File: config.mk
export PLATFORM = ihp-sg13g2
export DESIGN_NAME = matrix_keypad_scan
export DESIGN_NICKNAME = d
export VERILOG_FILES = /design/src/rtl/matrix_keypad_scan.sv
export SDC_FILE = /design/constraint.sdc
export NUM_CORES = 1
export LEC_CHECK = 0
export CAP_MARGIN = 20
export CORE_ASPECT_RATIO = 1.4
export CORE_MARGIN = 17
export CORE_UTILIZATION = 52
export CTS_CLUSTER_SIZE = 8
export DETAILED_ROUTE_END_ITERATION = 10
export DONT_BUFFER_PORTS = 1
export PLACE_DENSITY = 0.7
export SLEW_MARGIN = 40
export SYNTH_ARGS = -nofsm -noshare
export SYNTH_HDL_FRONTEND = slang
export SYNTH_SLANG_ARGS = --single-unit
File: constraint.sdc
create_clock -name clk -period 1.97 [get_ports clk]
set_clock_uncertainty 0.15 [all_clocks]
set_input_delay 0.394 -clock clk [delete_from_list [all_inputs] [get_ports clk]]
set_output_delay 0.394 -clock clk [all_outputs]
set_load 0.01 [all_outputs]
File: src/rtl/matrix_keypad_scan.sv
// Row-scanned key matrix with per-key debounce, press/release event FIFO and sticky overflow.
// Define KPD_REPEAT_EN to add auto-repeat of the lowest-index held key (REP_DELAY/REP_RATE in frames).
module matrix_keypad_scan #(
    parameter int ROWS       = 4,
    parameter int COLS       = 4,
    parameter int SCAN_DIV   = 60000,
    parameter int DEB_N      = 2,
    parameter int FIFO_DEPTH = 4
`ifdef KPD_REPEAT_EN
    ,
    parameter int REP_DELAY  = 25,
    parameter int REP_RATE   = 5
`endif
) (
    input  logic                          clk,
    input  logic                          rstn,
    input  logic [COLS-1:0]               col,
    output logic [ROWS-1:0]               row,
    output logic [ROWS*COLS-1:0]          key_state,
    output logic                          evt_valid,
    input  logic                          evt_ready,
    output logic [$clog2(ROWS*COLS)-1:0]  evt_code,
    output logic                          evt_press,
    output logic                          evt_repeat,
    output logic                          overflow,
    input  logic                          ovf_clr
);
    localparam int KEYS      = ROWS * COLS;
    localparam int CW        = $clog2(KEYS);
    localparam int RW        = $clog2(ROWS);
    localparam int CLW       = $clog2(COLS);
    localparam int CNTW      = $clog2(SCAN_DIV);
    localparam int AW        = $clog2(FIFO_DEPTH);
    localparam int SAMPLE_AT = SCAN_DIV - COLS - 2;
    localparam int EVAL_LO   = SCAN_DIV - COLS - 1;
`ifdef KPD_REPEAT_EN
    localparam int EW        = CW + 2;
    localparam int RPW       = 16;
`else
    localparam int EW        = CW + 1;
`endif

    logic [CNTW-1:0]              cnt_q, cnt_d;
    logic [ROWS-1:0]              row_q, row_d;
    logic [RW-1:0]                ridx_q, ridx_d;
    logic [COLS-1:0]              sync1_q, sync2_q;
    logic [KEYS-1:0][DEB_N-1:0]   hist_q, hist_d;
    logic [KEYS-1:0]              key_q, key_d;
    logic [FIFO_DEPTH-1:0][EW-1:0] mem_q, mem_d;
    logic [AW:0]                  wp_q, wp_d, rp_q, rp_d;
    logic                         ovf_q, ovf_d;

    logic            wrap, sample_en, eval_en;
    logic [CNTW-1:0] eval_off;
    logic [CLW-1:0]  eval_col;
    logic            push, push_press;
    logic [CW-1:0]   push_code;
    logic [EW-1:0]   entry, head;
    logic            empty, full, pop, accept, drop;
`ifdef KPD_REPEAT_EN
    logic [RPW-1:0]  rep_q, rep_d;
    logic            first_q, first_d;
    logic            push_rep, held_any;
    logic [CW-1:0]   held_idx;
`endif

    always_comb begin
        wrap      = (cnt_q == CNTW'(SCAN_DIV - 1));
        sample_en = (cnt_q == CNTW'(SAMPLE_AT));
        eval_en   = (cnt_q >= CNTW'(EVAL_LO)) && (cnt_q <= CNTW'(SCAN_DIV - 2));
        eval_off  = cnt_q - CNTW'(EVAL_LO);
        eval_col  = eval_off[CLW-1:0];

        cnt_d  = wrap ? '0 : cnt_q + 1'b1;
        row_d  = row_q;
        ridx_d = ridx_q;
        if (wrap) begin
            row_d  = {row_q[ROWS-2:0], row_q[ROWS-1]};
            ridx_d = (ridx_q == RW'(ROWS - 1)) ? '0 : ridx_q + 1'b1;
        end

        // Only the currently driven row is sampled, then evaluated one column per cycle
        hist_d     = hist_q;
        key_d      = key_q;
        push       = 1'b0;
        push_press = 1'b0;
        push_code  = '0;
        for (int r = 0; r < ROWS; r++) begin
            for (int c = 0; c < COLS; c++) begin
                if (ridx_q == RW'(r)) begin
                    if (sample_en)
                        hist_d[r*COLS+c] = DEB_N'({hist_q[r*COLS+c], ~sync2_q[c]});
                    if (eval_en && eval_col == CLW'(c)) begin
                        if ((&hist_q[r*COLS+c]) && !key_q[r*COLS+c]) begin
                            key_d[r*COLS+c] = 1'b1;
                            push            = 1'b1;
                            push_press      = 1'b1;
                            push_code       = CW'(r*COLS+c);
                        end else if (!(|hist_q[r*COLS+c]) && key_q[r*COLS+c]) begin
                            key_d[r*COLS+c] = 1'b0;
                            push            = 1'b1;
                            push_press      = 1'b0;
                            push_code       = CW'(r*COLS+c);
                        end
                    end
                end
            end
        end

`ifdef KPD_REPEAT_EN
        held_any = 1'b0;
        held_idx = '0;
        for (int i = KEYS - 1; i >= 0; i--) begin
            if (key_q[i]) begin
                held_any = 1'b1;
                held_idx = CW'(i);
            end
        end
        // Timer counts slot wraps; a key change never coincides with a wrap
        push_rep = 1'b0;
        rep_d    = rep_q;
        first_d  = first_q;
        if (push || !held_any) begin
            rep_d   = '0;
            first_d = 1'b1;
        end else if (wrap) begin
            if (rep_q == RPW'(first_q ? REP_DELAY * ROWS : REP_RATE * ROWS)) begin
                push       = 1'b1;
                push_rep   = 1'b1;
                push_press = 1'b1;
                push_code  = held_idx;
                rep_d      = RPW'(1);
                first_d    = 1'b0;
            end else begin
                rep_d = rep_q + 1'b1;
            end
        end
        entry = {push_code, push_press, push_rep};
`else
        entry = {push_code, push_press};
`endif

        empty  = (wp_q == rp_q);
        full   = (wp_q[AW] != rp_q[AW]) && (wp_q[AW-1:0] == rp_q[AW-1:0]);
        pop    = !empty && evt_ready;
        accept = push && (!full || pop);
        drop   = push && full && !pop;
        wp_d   = accept ? wp_q + 1'b1 : wp_q;
        rp_d   = pop ? rp_q + 1'b1 : rp_q;
        mem_d  = mem_q;
        if (accept)
            mem_d[wp_q[AW-1:0]] = entry;
        ovf_d  = drop ? 1'b1 : (ovf_clr ? 1'b0 : ovf_q);
        head   = mem_q[rp_q[AW-1:0]];
    end

    always_ff @(posedge clk or negedge rstn) begin
        if (!rstn) begin
            cnt_q   <= '0;
            row_q   <= {{(ROWS-1){1'b1}}, 1'b0};
            ridx_q  <= '0;
            sync1_q <= '1;
            sync2_q <= '1;
            hist_q  <= '0;
            key_q   <= '0;
            wp_q    <= '0;
            rp_q    <= '0;
            ovf_q   <= 1'b0;
`ifdef KPD_REPEAT_EN
            rep_q   <= '0;
            first_q <= 1'b1;
`endif
        end else begin
            cnt_q   <= cnt_d;
            row_q   <= row_d;
            ridx_q  <= ridx_d;
            sync1_q <= col;
            sync2_q <= sync1_q;
            hist_q  <= hist_d;
            key_q   <= key_d;
            wp_q    <= wp_d;
            rp_q    <= rp_d;
            ovf_q   <= ovf_d;
`ifdef KPD_REPEAT_EN
            rep_q   <= rep_d;
            first_q <= first_d;
`endif
        end
    end

    // Storage needs no reset: head fields are masked while the queue is empty
    always_ff @(posedge clk) begin
        mem_q <= mem_d;
    end

    assign row       = row_q;
    assign key_state = key_q;
    assign overflow  = ovf_q;
    assign evt_valid = !empty;
    assign evt_code  = evt_valid ? head[EW-1 -: CW] : '0;
    assign evt_press = evt_valid & head[EW-1-CW];
`ifdef KPD_REPEAT_EN
    assign evt_repeat = evt_valid & head[0];
`else
    assign evt_repeat = 1'b0;
`endif
endmodule
Word level (Yosys, flattened, before mapping)

Cells that the tools add are included.

Output and inout bits: 28
Logic and storage cells: 449
Flip-flop bits (word level): 105
Input bits: 8

Bitwise operators: 5
Eq/ne operators: 11
Multiplexer cells: 229
Reduce and logical (&&, ||, !) cells: 150
$lt $le $gt $ge: 5
Add/subtract/negate cells: 5

Operator list:

| operator                                                   | number |
|---|---|
| 2-to-1 mux 4 bit                                           | 57 |
| 2-to-1 mux 1 bit                                           | 165 |
| AND reduction 3 bit                                        | 16 |
| logical AND 1 bit                                          | 43 |
| AND reduction 2 bit                                        | 20 |
| zero test 1 bit                                            | 35 |
| nonzero test 2 bit                                         | 17 |
| equality test 16 bit, second input constant                | 2 |
| OR reduction 2 bit                                         | 16 |
| bitwise mux 20 bit                                         | 1 |
| adder 16 x 1 -> 16 bit, second input constant              | 1 |
| greater-or-equal comparator 16 bit, second input constant  | 1 |
| less-or-equal comparator 16 bit, second input constant     | 1 |
| 2-to-1 mux 16 bit                                          | 1 |
| binary-select mux 5 bit (select 2 bit)                     | 1 |
| demux 5 bit (select 2 bit)                                 | 1 |
| 2-to-1 mux 5 bit                                           | 2 |
| equality test 2 bit, second input constant                 | 4 |
| adder 3 x 1 -> 3 bit, second input constant                | 2 |
| less-than comparator 2 x 3 -> 1 bit, second input constant | 2 |
| equality test 2 x 1 -> 1 bit, second input constant        | 2 |
| zero test 2 bit                                            | 2 |
| inverter 1 bit                                             | 4 |
| equality test 3 bit                                        | 1 |
| other kinds (8)                                            | 8 |

Depth between registers and ports, before layout

Gate-level depths: netlist (run 1).

Depth in word-level cells: 70
Gate-level depth with buffers: 13

Worst setup path before layout (run 1)

OpenSTA, ideal clock, no wires.

Path kind: reg-to-reg
Start point: register cnt_q[12]
End point: register mem_q[15] (netlist name)
Period minus slack after synthesis: 1.817 ns
Library setup time: 0.118 ns
Data arrival time: 1.549 ns
Path slack: 0.153 ns
Cell stages (with the launch flop): 13
Path buffers: 3
Cells stage by stage: dfrbpq_1 -> nand2b_2 -> nor4_2 -> and3_1 -> buf_2 -> nand3b_1 -> nand3_1 -> o21ai_1 -> and3_1 -> buf_4 -> or4_1 -> buf_4 -> mux2_1

Longest elaborated chain between the ends: 66

Ends and longest elaborated chain:

| what                                                                                  | RTL line | text |
|---|---|---|
| from (decl)                                                                           | 43       | `logic [CNTW-1:0] cnt_q, cnt_d;` |
| from (signal assigned)                                                                | 174      | `cnt_q <= cnt_d;` |
| greater-or-equal comparator 16 bit or less-or-equal comparator 16 bit (tied branches) | 70       | `eval_en = (cnt_q >= CNTW'(EVAL_LO)) && (cnt_q <= CNTW'(SCAN_DIV - 2));` |
| logical AND 1 bit *                                                                   | 70       |  |
| logical AND 1 bit                                                                     | 93       | `if (eval_en && eval_col == CLW'(c)) begin` |
| 2-to-1 mux 1 bit                                                                      | 93       |  |
| 2-to-1 mux 1 bit                                                                      | 90       | `if (ridx_q == RW'(r)) begin` |
| 2-to-1 mux 1 bit                                                                      | 99       | `end else if (!(\|hist_q[r*COLS+c]) && key_q[r*COLS+c]) begin` |
| 2-to-1 mux 1 bit                                                                      | 94       | `if ((&hist_q[r*COLS+c]) && !key_q[r*COLS+c]) begin` |
| 2-to-1 mux 1 bit                                                                      | 93       |  |
| (+50 left out)                                                                        | --       |  |
| 2-to-1 mux 1 bit                                                                      | 94       |  |
| 2-to-1 mux 1 bit                                                                      | 93       |  |
| 2-to-1 mux 1 bit                                                                      | 90       |  |
| 2-to-1 mux 1 bit                                                                      | 99       |  |
| 2-to-1 mux 1 bit                                                                      | 94       |  |
| 2-to-1 mux 1 bit                                                                      | 93       |  |
| 2-to-1 mux 1 bit                                                                      | 90       |  |
| bitwise mux 20 bit or logical AND 1 bit (tied branches)                               | 152, 146 |  |
| to (signal assigned)                                                                  | 193      | `mem_q <= mem_d;` |
| to (decl)                                                                             | 49       | `logic [FIFO_DEPTH-1:0][EW-1:0] mem_q, mem_d;` |

Every way passes the cells marked *; elsewhere a longest branch is shown, timed or not.
A chain may end at the register's enable or synchronous reset.

Worst setup path in the final report (run 1)

Start point: register cnt_q[8]
End point: register mem_q[16] (netlist name)

Longest elaborated chain between the ends: 66

Ends and longest elaborated chain:

| what                                                                                  | RTL line | text |
|---|---|---|
| greater-or-equal comparator 16 bit or less-or-equal comparator 16 bit (tied branches) | 70       |  |
| logical AND 1 bit *                                                                   | 70       |  |
| logical AND 1 bit                                                                     | 93       |  |
| 2-to-1 mux 1 bit                                                                      | 93       |  |
| 2-to-1 mux 1 bit                                                                      | 90       |  |
| 2-to-1 mux 1 bit                                                                      | 99       |  |
| 2-to-1 mux 1 bit                                                                      | 94       |  |
| 2-to-1 mux 1 bit                                                                      | 93       |  |
| (+50 left out)                                                                        | --       |  |
| 2-to-1 mux 1 bit                                                                      | 94       |  |
| 2-to-1 mux 1 bit                                                                      | 93       |  |
| 2-to-1 mux 1 bit                                                                      | 90       |  |
| 2-to-1 mux 1 bit                                                                      | 99       |  |
| 2-to-1 mux 1 bit                                                                      | 94       |  |
| 2-to-1 mux 1 bit                                                                      | 93       |  |
| 2-to-1 mux 1 bit                                                                      | 90       |  |
| logical AND 1 bit                                                                     | 146      | `accept = push && (!full \|\| pop);` |

Marks and branches as above.

==> flow_summary.json, run 1 <==
{
  "outcome": "finished with violations",
  "violations": "fanout limit",
  "drc": 0,
  "num_vias": 4041,
  "first_global_vias": 4037,
  "rows": 42,
  "min_period_ns": 1.89,
  "final_max_slew_viol_count": 0,
  "htree_num_levels": 4,
  "clk_path_buf_depth": 2,
  "highest_layer": "Metal4",
  "synth_flop_cell": "dfrbpq_1",
  "worstSetupPathType": "reg2reg",
  "tightestPinTransition_ns": 0.402,
  "grt_usage_pct": 8.22,
  "yosysTopAreaCell": "dfrbpq_1",
  "slowest_delay_ns": 0.22,
  "synth_top_area_share_pct": 52.4,
  "ys_ff_latch": 105,
  "ant_nets": 0,
  "reg2reg_slack_ns": 0.08,
  "fin_crit_sh_pct": 96.1,
  "drv_cap": 0,
  "slowest_stage": "or4_1",
  "wl_per_cell_um": 27.8,
  "overflow": 0,
  "start_util_pct": 53.4,
  "synth.top_cells.by_count": "105 x dfrbpq_1, 55 x mux2_1, 42 x o21ai_1",
  "path_cells": "nand2b_2 -> nor4_2 -> buf_2 -> nand4_1 -> nand2_1 -> or2_1 -> nor3_1 -> and3_2 -> or4_1 -> buf_4 -> mux2_1",
  "synthTopCellsByArea": "dfrbpq_1 52%, mux2_1 10%, o21ai_1 3.9%, nand2_1 2.9%, xnor2_1 2.2%",
  "hp-class": "in2async",
  "gp_congestion": 0.479,
  "wl_um": 17200,
  "grt_setup_unrepaired": "true",
  "peakVddDrop_uv": 6600,
  "route.metal3.wl_um": 6320,
  "slew_headroom_pct": 84.0,
  "core_area_sq_mm": 0.0184,
  "grt_pass1_wl_um": 27200,
  "finalSetupViolCount": 0,
  "path_clk_slew_ns": 0.03,
  "startpoint_type": "register",
  "grt_max_degree": 86,
  "tritoncts": "built",
  "ys_types": 37,
  "critical_path_required_ns": 2.00,
  "synth_most_common_cell": "dfrbpq_1",
  "dieArea_sq_mm": 0.0295,
  "tap-cell-count": 0,
  "crit_family": "simple AND/OR/NAND/NOR gates",
  "drv_fanout": 1,
  "num-nets-final": 620,
  "drtIter0Drc": 290,
  "p_per_area_mw_per_mm2": 451,
  "power_w": 0.00502,
  "clkSinkCount": 105,
  "route.metal4.wl_um": 1100,
  "r2r_cells": 11,
  "cp-end-kind": "register",
  "dp.cells": 575,
  "syn-instance-count": 531,
  "first_pass_iters": 4,
  "max_freq_mhz": 528,
  "clockRootBuffer": "buf_8",
  "netlist_area_sq_mm": 0.00981,
  "via_per_inst": 6.55,
  "io_buffers": 0,
  "worst-endpoint-arrival_ns": 1.93,
  "cts_buffers": 17,
  "critPathBufInv": 2,
  "metal2Wirelength_um": 9730,
  "p_leak_nw": 520,
  "r2r-start": "cnt_q[8]$_DFF_PN0_",
  "synth-warning-count": 1,
  "syn2layout_area_growth_pct": 13.4,
  "die_w_um": 150,
  "instances_no_fill": 617,
  "drive_gt1_share_pct": 8.27,
  "diodes": 0,
  "finalHoldViolations": 0,
  "yosysSeqAreaShare_pct": 52.4,
  "clk-insertion-delay-late_ns": 0.31,
  "pin_count": 36,
  "antenna_found_initial": 0,
  "worst-path-max-fanout": 6,
  "die_y_um": 197,
  "dp_hpwl_um": 12700,
  "syn_area_per_cell_sq_um": 18.5,
  "r2r_end": "mem_q[16]$_DFFE_PP_"
}
through the flow:
stage,hold WS (ns),setup WS [ns],area [sq um],TNS (ns),util [%]
4_1_cts,0.00438,0.0226,11000,0,59.8
5_1_grt,0.0215,-0.0153,11100,-0.0262,60.6
3_3_place_gp,0.0343,0.0443,10100,0,54.9
6_report,0.0422,0.0774,11100,0,60.6
2_1_floorplan,0.0336,0.153,9950,0,-
3_5_place_dp,0.0342,0.0143,10100,0,54.9
where the power goes:
group	total, W	internal (W)	switching (W)
clock	0.00183	0.00123	0.000599
combinational	0.000226	0.000148	0.0000776
sequential	0.00296	0.00293	0.0000366
cells in the final DEF, fill, tap and decap left out, types with 5 or more instances in the layout:
master / Yosys / layout
a21o_1: 7 / 7
a21oi_1: 17 / 17
a22oi_1: 9 / 9
and2_1: 16 / 16
and3_1: 7 / 5
buf_1: 14 / 51
buf_16: 0 / 16
buf_4: 6 / 5
dfrbpq_1: 105 / 99
dfrbpq_2: 0 / 6
dlygate4sd3_1: 0 / 5
inv_1: 30 / 37
mux2_1: 55 / 55
mux4_1: 5 / 5
nand2_1: 39 / 38
nand2b_1: 19 / 17
nand2b_2: 3 / 5
nand3_1: 20 / 20
nand3b_1: 15 / 15
nand4_1: 12 / 12
nor2_1: 29 / 29
nor3_1: 12 / 11
o21ai_1: 42 / 42
or2_1: 15 / 15
or3_1: 5 / 5
tiehi: 1 / 20
xnor2_1: 15 / 15
xor2_1: 8 / 8
flip-flops by register name (all words and copies together), names as in the netlist, 4 cells and up:
name	cells
hist_q	32
mem_q	20
cnt_q	16
key_state	16
row	4
sync1_q	4
sync2_q	4
worst max path at each step:
stage                        start                  end  depth (start not counted)
6_report        cnt_q[8]$_DFF_PN0_  mem_q[16]$_DFFE_PP_                         11
5_1_grt         cnt_q[0]$_DFF_PN0_  cnt_q[15]$_DFF_PN0_                         10
4_1_cts        cnt_q[14]$_DFF_PN0_   mem_q[8]$_DFFE_PP_                         11
3_5_place_dp    cnt_q[8]$_DFF_PN0_  mem_q[10]$_DFFE_PP_                         10
3_3_place_gp   cnt_q[14]$_DFF_PN0_  mem_q[10]$_DFFE_PP_                          9
2_1_floorplan  cnt_q[12]$_DFF_PN0_  mem_q[15]$_DFFE_PP_                         12
metal layers:
metal / up-vias / track usage, %
Metal5: - / 0
Metal1: 2078 / -
Metal2: 1830 / 23.2
Metal3: 133 / 10.7
Metal4: 0 / 0.180
worst register-to-register path: stages (launching register included):
cell	delay [ns]
dfrbpq_1	0.20
nand2b_2	0.14
nor4_2	0.17
buf_2	0.14
nand4_1	0.16
nand2_1	0.08
or2_1	0.09
nor3_1	0.05
and3_2	0.12
or4_1	0.22
buf_4	0.11
mux2_1	0.14
area by class of cell:
| cell class | count | area [sq um] |
|---|---|---|
| Inverter | 30 | 163 |
| Clock buffer | 17 | 749 |
| Tie cell | 21 | 152 |
| Fill cell | 920 | 7240 |
| Multi-Input combinational cell | 372 | 4310 |
| Clock inverter | 7 | 38.1 |
| Timing Repair Buffer | 65 | 561 |
| Sequential cell | 105 | 5150 |
cells by family after synthesis:
family	after synthesis	synth area share (%)
AO/OA/AOI/OAI	76	7.51
XOR/XNOR	23	3.40
buffers and inverters	52	3.77
flip-flops	105	52.4
multiplexers	60	12.1
other	2	0.148
AND/OR/NAND/NOR	213	20.6
timing repair:
item / CTS / global route
hold endpoints to repair: 4 / 1
pin swaps: 4 / 10
endpoints found under the setup margin: 20 / 22
gates resized for setup: 1 / 16
setup buffers: 4 / 9
hold buffers: 4 / 1
(Power assumes the default switching activity.)
==> run 2, diff against run 1 <==
==> constraint.sdc (replaced) <==
create_clock -name clk -period 1.97 [get_ports clk]
set_clock_uncertainty 0.15 [all_clocks]
set_input_delay 0.591 -clock clk [delete_from_list [all_inputs] [get_ports clk]]
set_output_delay 0.591 -clock clk [all_outputs]
set_load 0.01 [all_outputs]
==> flow_summary.json, run 2 (same netlist as run 1, synthesis figures left out) <==
{
  "outcome": "finished with violations",
  "violations": "fanout limit",
  "slowest_delay_ns": 0.24,
  "nFillCells": 944,
  "final_common_cell": "dfrbpq_1",
  "fin_tns_setup_ns": 0,
  "die_w_um": 150,
  "critical_path_required_ns": 2.00,
  "path_clk_slew_ns": 0.03,
  "final_cell_mix": "101 x dfrbpq_1, 57 x buf_1, 55 x mux2_1, 42 x o21ai_1, 39 x nand2_1",
  "use_metal4_pct": 0.689,
  "peakVddDrop_uv": 9300,
  "worst_slack_ns": 0.0271,
  "num-nets-final": 622,
  "via_per_inst": 6.53,
  "final_util_pct": 60.3,
  "dp.cells": 576,
  "grt_max_degree": 86,
  "wl_um": 16800,
  "rows": 42,
  "grt_pass1_wl_um": 26800,
  "comb_power_share_pct": 4.4,
  "antenna_found_initial": 0,
  "largest_reg_flops": 32,
  "cp-end-kind": "register",
  "ant_nets": 0,
  "drv_cap": 0,
  "final_max_slew_viol_count": 0,
  "drc": 0,
  "core_area_sq_mm": 0.0184,
  "gp_congestion": 0.480,
  "first_pass_iters": 4,
  "slowest_stage": "or4_1",
  "io_buffers": 0,
  "crit_family": "simple AND/OR/NAND/NOR gates",
  "startpoint_type": "register",
  "wl_per_cell_um": 27.1,
  "p_leak_nw": 517,
  "grt_use_metal2_pct": 21.1,
  "intPower_w": 0.00430,
  "drtIter0Drc": 238,
  "num_vias": 4040,
  "r2r_cells": 12,
  "dp_hpwl_um": 12700,
  "grt_usage_pct": 7.94,
  "worst-path-max-fanout": 6,
  "hp-class": "reg2reg",
  "dieArea_sq_mm": 0.0295,
  "worst-endpoint-arrival_ns": 1.98,
  "tap-cell-count": 0,
  "p_per_area_mw_per_mm2": 453,
  "power.switching_w": 0.000717,
  "slew_headroom_pct": 88.3,
  "first_global_vias": 4054,
  "path_cells": "nand2b_1 -> buf_1 -> nor4_2 -> buf_2 -> nand4_1 -> buf_1 -> nand3_1 -> o21ai_1 -> and3_2 -> or4_1 -> buf_4 -> mux2_1",
  "largest-register": "hist_q",
  "cp_common_cell": "buf_1",
  "top_usage_layer": "Metal2",
  "diodes": 0,
  "clk_path_buf_depth": 2,
  "r2r_end": "mem_q[6]$_DFFE_PP_",
  "r2r-start": "cnt_q[5]$_DFF_PN0_",
  "drv_fanout": 1,
  "min_delay_worst_endpoint": "sync2_q[1]$_DFF_PN1_",
  "finalSetupViolCount": 0,
  "finalHoldViolations": 0,
  "htree_num_levels": 4,
  "dp_worst_setup_slack_ns": -0.0137,
  "min_period_ns": 1.94,
  "tightestPinTransition_ns": 0.293,
  "top_regs": "hist_q (32), mem_q (20)",
  "seqPwrFrac_pct": 59.2,
  "grt_use_metal3_pct": 11.0,
  "overflow": 0,
  "min_from": "sync1_q[1]$_DFF_PN1_",
  "clockRootBuffer": "buf_8",
  "swShare_pct": 14.3,
  "tritoncts": "built",
  "die_y_um": 197,
  "syn2layout_area_growth_pct": 12.9,
  "pin_count": 36,
  "clkSinkCount": 105,
  "holdBufCountCts": 0,
  "holdPathStages": 0,
  "cts_buffers": 17,
  "instances_no_fill": 619,
  "clkPwrFrac_pct": 36.4,
  "clk-insertion-delay-late_ns": 0.30,
  "reg2reg_slack_ns": 0.03,
  "start_util_pct": 53.4,
  "max_freq_mhz": 515,
  "critPathBufInv": 4,
  "worstSetupPathType": "reg2reg",
  "fin_crit_sh_pct": 98.6,
  "drive_gt1_share_pct": 7.43
}
run 2: cell count changes in the layout (fill, tap and decap cells not counted), moves of 2 or more:
| cell | delta |
|---|---|
| dfrbpq_2 | -2 |
| dfrbpq_1 | +2 |
| buf_1 | +6 |
| dlygate4sd3_1 | -5 |
| buf_2 | +2 |
| buf_4 | -2 |
run 2: cell type report:
cell class | instances | area [sq um] | area share, %
clock buffer | 17 | 749 | 6.76
timing repair buffer | 67 | 535 | 4.83
inverter | 30 | 163 | 1.47
tie | 21 | 152 | 1.38
clock inverter | 7 | 38.1 | 0.344
sequential | 105 | 5150 | 46.5
multi-input combinational | 372 | 4290 | 38.7
run 2: per-layer routing:
layer   wire length [um]  up-vias
Metal2              9430     1825
Metal3              6270      132
Metal5                 0        -
Metal4              1080        0
Metal1                 -     2083
run 2: stage by stage:
step           hold slack, ns  area [sq um]  power (W)
3_3_place_gp           0.0342         10100    0.00321
4_1_cts                0.0408         10900    0.00505
5_1_grt                0.0433         11100    0.00514
2_1_floorplan          0.0336          9950    0.00317
6_report               0.0414         11100    0.00502
3_5_place_dp           0.0342         10100    0.00321
run 2: worst max-delay path by stage:
stage / slack (ns) / start / to / cells past startpoint
after CTS: 0.009 / cnt_q[12]$_DFF_PN0_ / mem_q[8]$_DFFE_PP_ / 10
after floorplan: 0.15 / cnt_q[12]$_DFF_PN0_ / mem_q[15]$_DFFE_PP_ / 12
after detailed placement: -0.01 / cnt_q[14]$_DFF_PN0_ / mem_q[8]$_DFFE_PP_ / 9
after global placement: 0.04 / cnt_q[14]$_DFF_PN0_ / mem_q[10]$_DFFE_PP_ / 9
final: 0.03 / cnt_q[5]$_DFF_PN0_ / mem_q[6]$_DFFE_PP_ / 12
after global routing: -0.04 / cnt_q[5]$_DFF_PN0_ / mem_q[6]$_DFFE_PP_ / 12
run 2: repair_timing:
item / 4_1_cts / 5_1_grt
cloned: 0 / 0
setup buffers: 2 / 17
resized for setup: 1 / 10
endpoints found under the setup margin: 23 / 22
pin swaps: 1 / 6
run 2: power groups by stage:
stage / sequential [W] / clock, W / combinational [W]
2_1_floorplan: 0.00296 / 0 / 0.000212
3_3_place_gp: 0.00299 / 0 / 0.000215
3_5_place_dp: 0.00300 / 0 / 0.000218
4_1_cts: 0.00297 / 0.00186 / 0.000219
5_1_grt: 0.00297 / 0.00193 / 0.000232
6_report: 0.00297 / 0.00183 / 0.000219
run 2: worst register-to-register path, stage by stage, from the launching register on:
cell and delay (ns):
dfrbpq_1 0.17, nand2b_1 0.13, buf_1 0.11, nor4_2 0.14, buf_2 0.14, nand4_1 0.14, buf_1 0.11, nand3_1 0.05
o21ai_1 0.08, and3_2 0.13, or4_1 0.24, buf_4 0.11, mux2_1 0.13
==> run 3, diff against run 2 <==
Settings changed: SKIP_LAST_GASP from default to 1.
Clock period 1.97 ns to 2.24 ns, I/O delays scaled along.
==> flow_summary.json, run 3 (same netlist as run 1, synthesis figures left out) <==
{
  "final_max_slew_viol_count": 0,
  "instances_no_fill": 575,
  "worst-path-max-fanout": 8,
  "gp_congestion": 0.474,
  "critical_path_required_ns": 1.42,
  "slew_headroom_pct": 85.3,
  "design_area_sq_mm": 0.0107,
  "slowest_delay_ns": 0.36,
  "intPower_w": 0.00378,
  "holdBufCountCts": 0,
  "seqPwrFrac_pct": 59.5,
  "crit_family": "flip-flops",
  "worstSetupPathType": "reg2out",
  "via_per_inst": 6.81,
  "path_cells": "xor2_1 -> nor2_1 -> nand2_1 -> buf_1",
  "startpoint_type": "register",
  "p_per_area_mw_per_mm2": 412,
  "pin_count": 36,
  "num_vias": 3917,
  "core_area_sq_mm": 0.0184,
  "largest_reg_flops": 32,
  "first_pass_iters": 4,
  "largest-register": "hist_q",
  "dp_hpwl_um": 12200,
  "worst-endpoint-arrival_ns": 1.23,
  "diodes": 0,
  "htree_num_levels": 4,
  "dp.cells": 547,
  "fin_crit_sh_pct": 91.6,
  "comb_power_share_pct": 4.0,
  "drtIter0Drc": 294,
  "drv_cap": 0,
  "drive_gt1_share_pct": 5.39,
  "swShare_pct": 14.3,
  "drv_fanout": 1,
  "ant_nets": 0,
  "tritoncts": "built",
  "rows": 42,
  "min_from": "sync1_q[3]$_DFF_PN1_",
  "r2r-start": "cnt_q[1]$_DFF_PN0_",
  "tap-cell-count": 0,
  "syn2layout_area_growth_pct": 9.08,
  "dieArea_sq_mm": 0.0295,
  "overflow": 0,
  "cp-startpoint": "rp_q[0]$_DFFE_PN0P_",
  "start_util_pct": 53.4,
  "route.metal3.wl_um": 6320,
  "tightestPinTransition_ns": 0.369,
  "finalSetupViolCount": 0,
  "grt_max_degree": 86,
  "die_w_um": 150,
  "wl_per_cell_um": 28.3,
  "clkPwrFrac_pct": 36.5,
  "cp-end-kind": "output pin",
  "critPathBufInv": 1,
  "worst_slack_ns": 0.188,
  "violations": "fanout limit",
  "slowest_stage": "dfrbpq_1",
  "outcome": "finished with violations",
  "dpl_cell_area_sq_mm": 0.00988,
  "metal2Wirelength_um": 9210,
  "power.switching_w": 0.000632,
  "p_leak_nw": 542,
  "hp-class": "reg2reg",
  "grt_usage_pct": 7.83,
  "top_regs": "hist_q (32), mem_q (20)",
  "clk-insertion-delay-late_ns": 0.31,
  "finalHoldViolations": 0,
  "path_clk_slew_ns": 0.03,
  "antenna_found_initial": 0,
  "dp_worst_setup_slack_ns": 0.155,
  "first_global_vias": 3884,
  "drc": 0,
  "peakVddDrop_uv": 6890,
  "max_freq_mhz": 487,
  "num-nets-final": 578,
  "wl_um": 16300,
  "clockRootBuffer": "buf_8",
  "die_y_um": 197,
  "reg2reg_slack_ns": 0.20,
  "route.metal4.wl_um": 722,
  "min_period_ns": 2.05,
  "final_cell_mix": "105 x dfrbpq_1, 55 x mux2_1, 42 x o21ai_1, 39 x nand2_1, 37 x inv_1",
  "cts_buffers": 17,
  "io_buffers": 0,
  "clkSinkCount": 105,
  "clk_path_buf_depth": 2,
  "grt_pass1_wl_um": 26100,
  "final_common_cell": "dfrbpq_1"
}
==> run 3: cell count changes in the layout (fill, tap and decap cells not counted), sizes merged <==
cell  before  now
buf       84   40
==> run 3: final cells by class <==
type                            instances  area [sq um]
Timing Repair Buffer                   23           169
Sequential cell                       105          5140
Multi-Input combinational cell        372          4280
Clock buffer                           17           749
Fill cell                             931          7670
Clock inverter                          7          38.1
Inverter                               30           163
Tie cell                               21           152
==> run 3: repair_timing <==
item | CTS | global route
gates resized for setup | 0 | 1
setup buffers | 0 | 4
setup endpoints to repair | 0 | 22
hold endpoints to repair | 0 | 0
==> run 3: per-stage QoR <==
stage	hold slack, ns	total power, W	utilization (%)	TNS (ns)
after floorplan	0.0336	0.00279	-	0
after global placement	0.0341	0.00282	53.8	0
after detailed placement	0.0342	0.00282	53.8	0
after CTS	0.0424	0.00443	58.1	0
after global routing	0.0447	0.00453	58.3	-0.00127
final	0.0422	0.00441	58.3	0
==> run 3: final timing paths <==
check / to / cells after the start
worst max-delay path: evt_valid / 4
worst min-delay path: sync2_q[3]$_DFF_PN1_ / 0
worst max register to register: mem_q[6]$_DFFE_PP_ / 9
worst min register to register: sync2_q[3]$_DFF_PN1_ / 0
max in group asynchronous: key_state[3]$_DFFE_PN0P_ / 0
min in group asynchronous: key_state[11]$_DFFE_PN0P_ / 0
==> run 3: power by group through the flow <==
stage / Combinational (W) / Clock, W / Sequential [W]
CTS: 0.000175 / 0.00164 / 0.00262
global placement: 0.000170 / 0 / 0.00265
global route: 0.000189 / 0.00172 / 0.00262
detailed placement: 0.000172 / 0 / 0.00265
floorplan: 0.000187 / 0 / 0.00260
finish: 0.000175 / 0.00161 / 0.00262
==> run 3: metal layers <==
layer   part of all wire [%]  global-route usage [%]
Metal2                    57                    21.7
Metal5                     0                       0
Metal3                    39                    10.6
Metal4                   4.4                       0
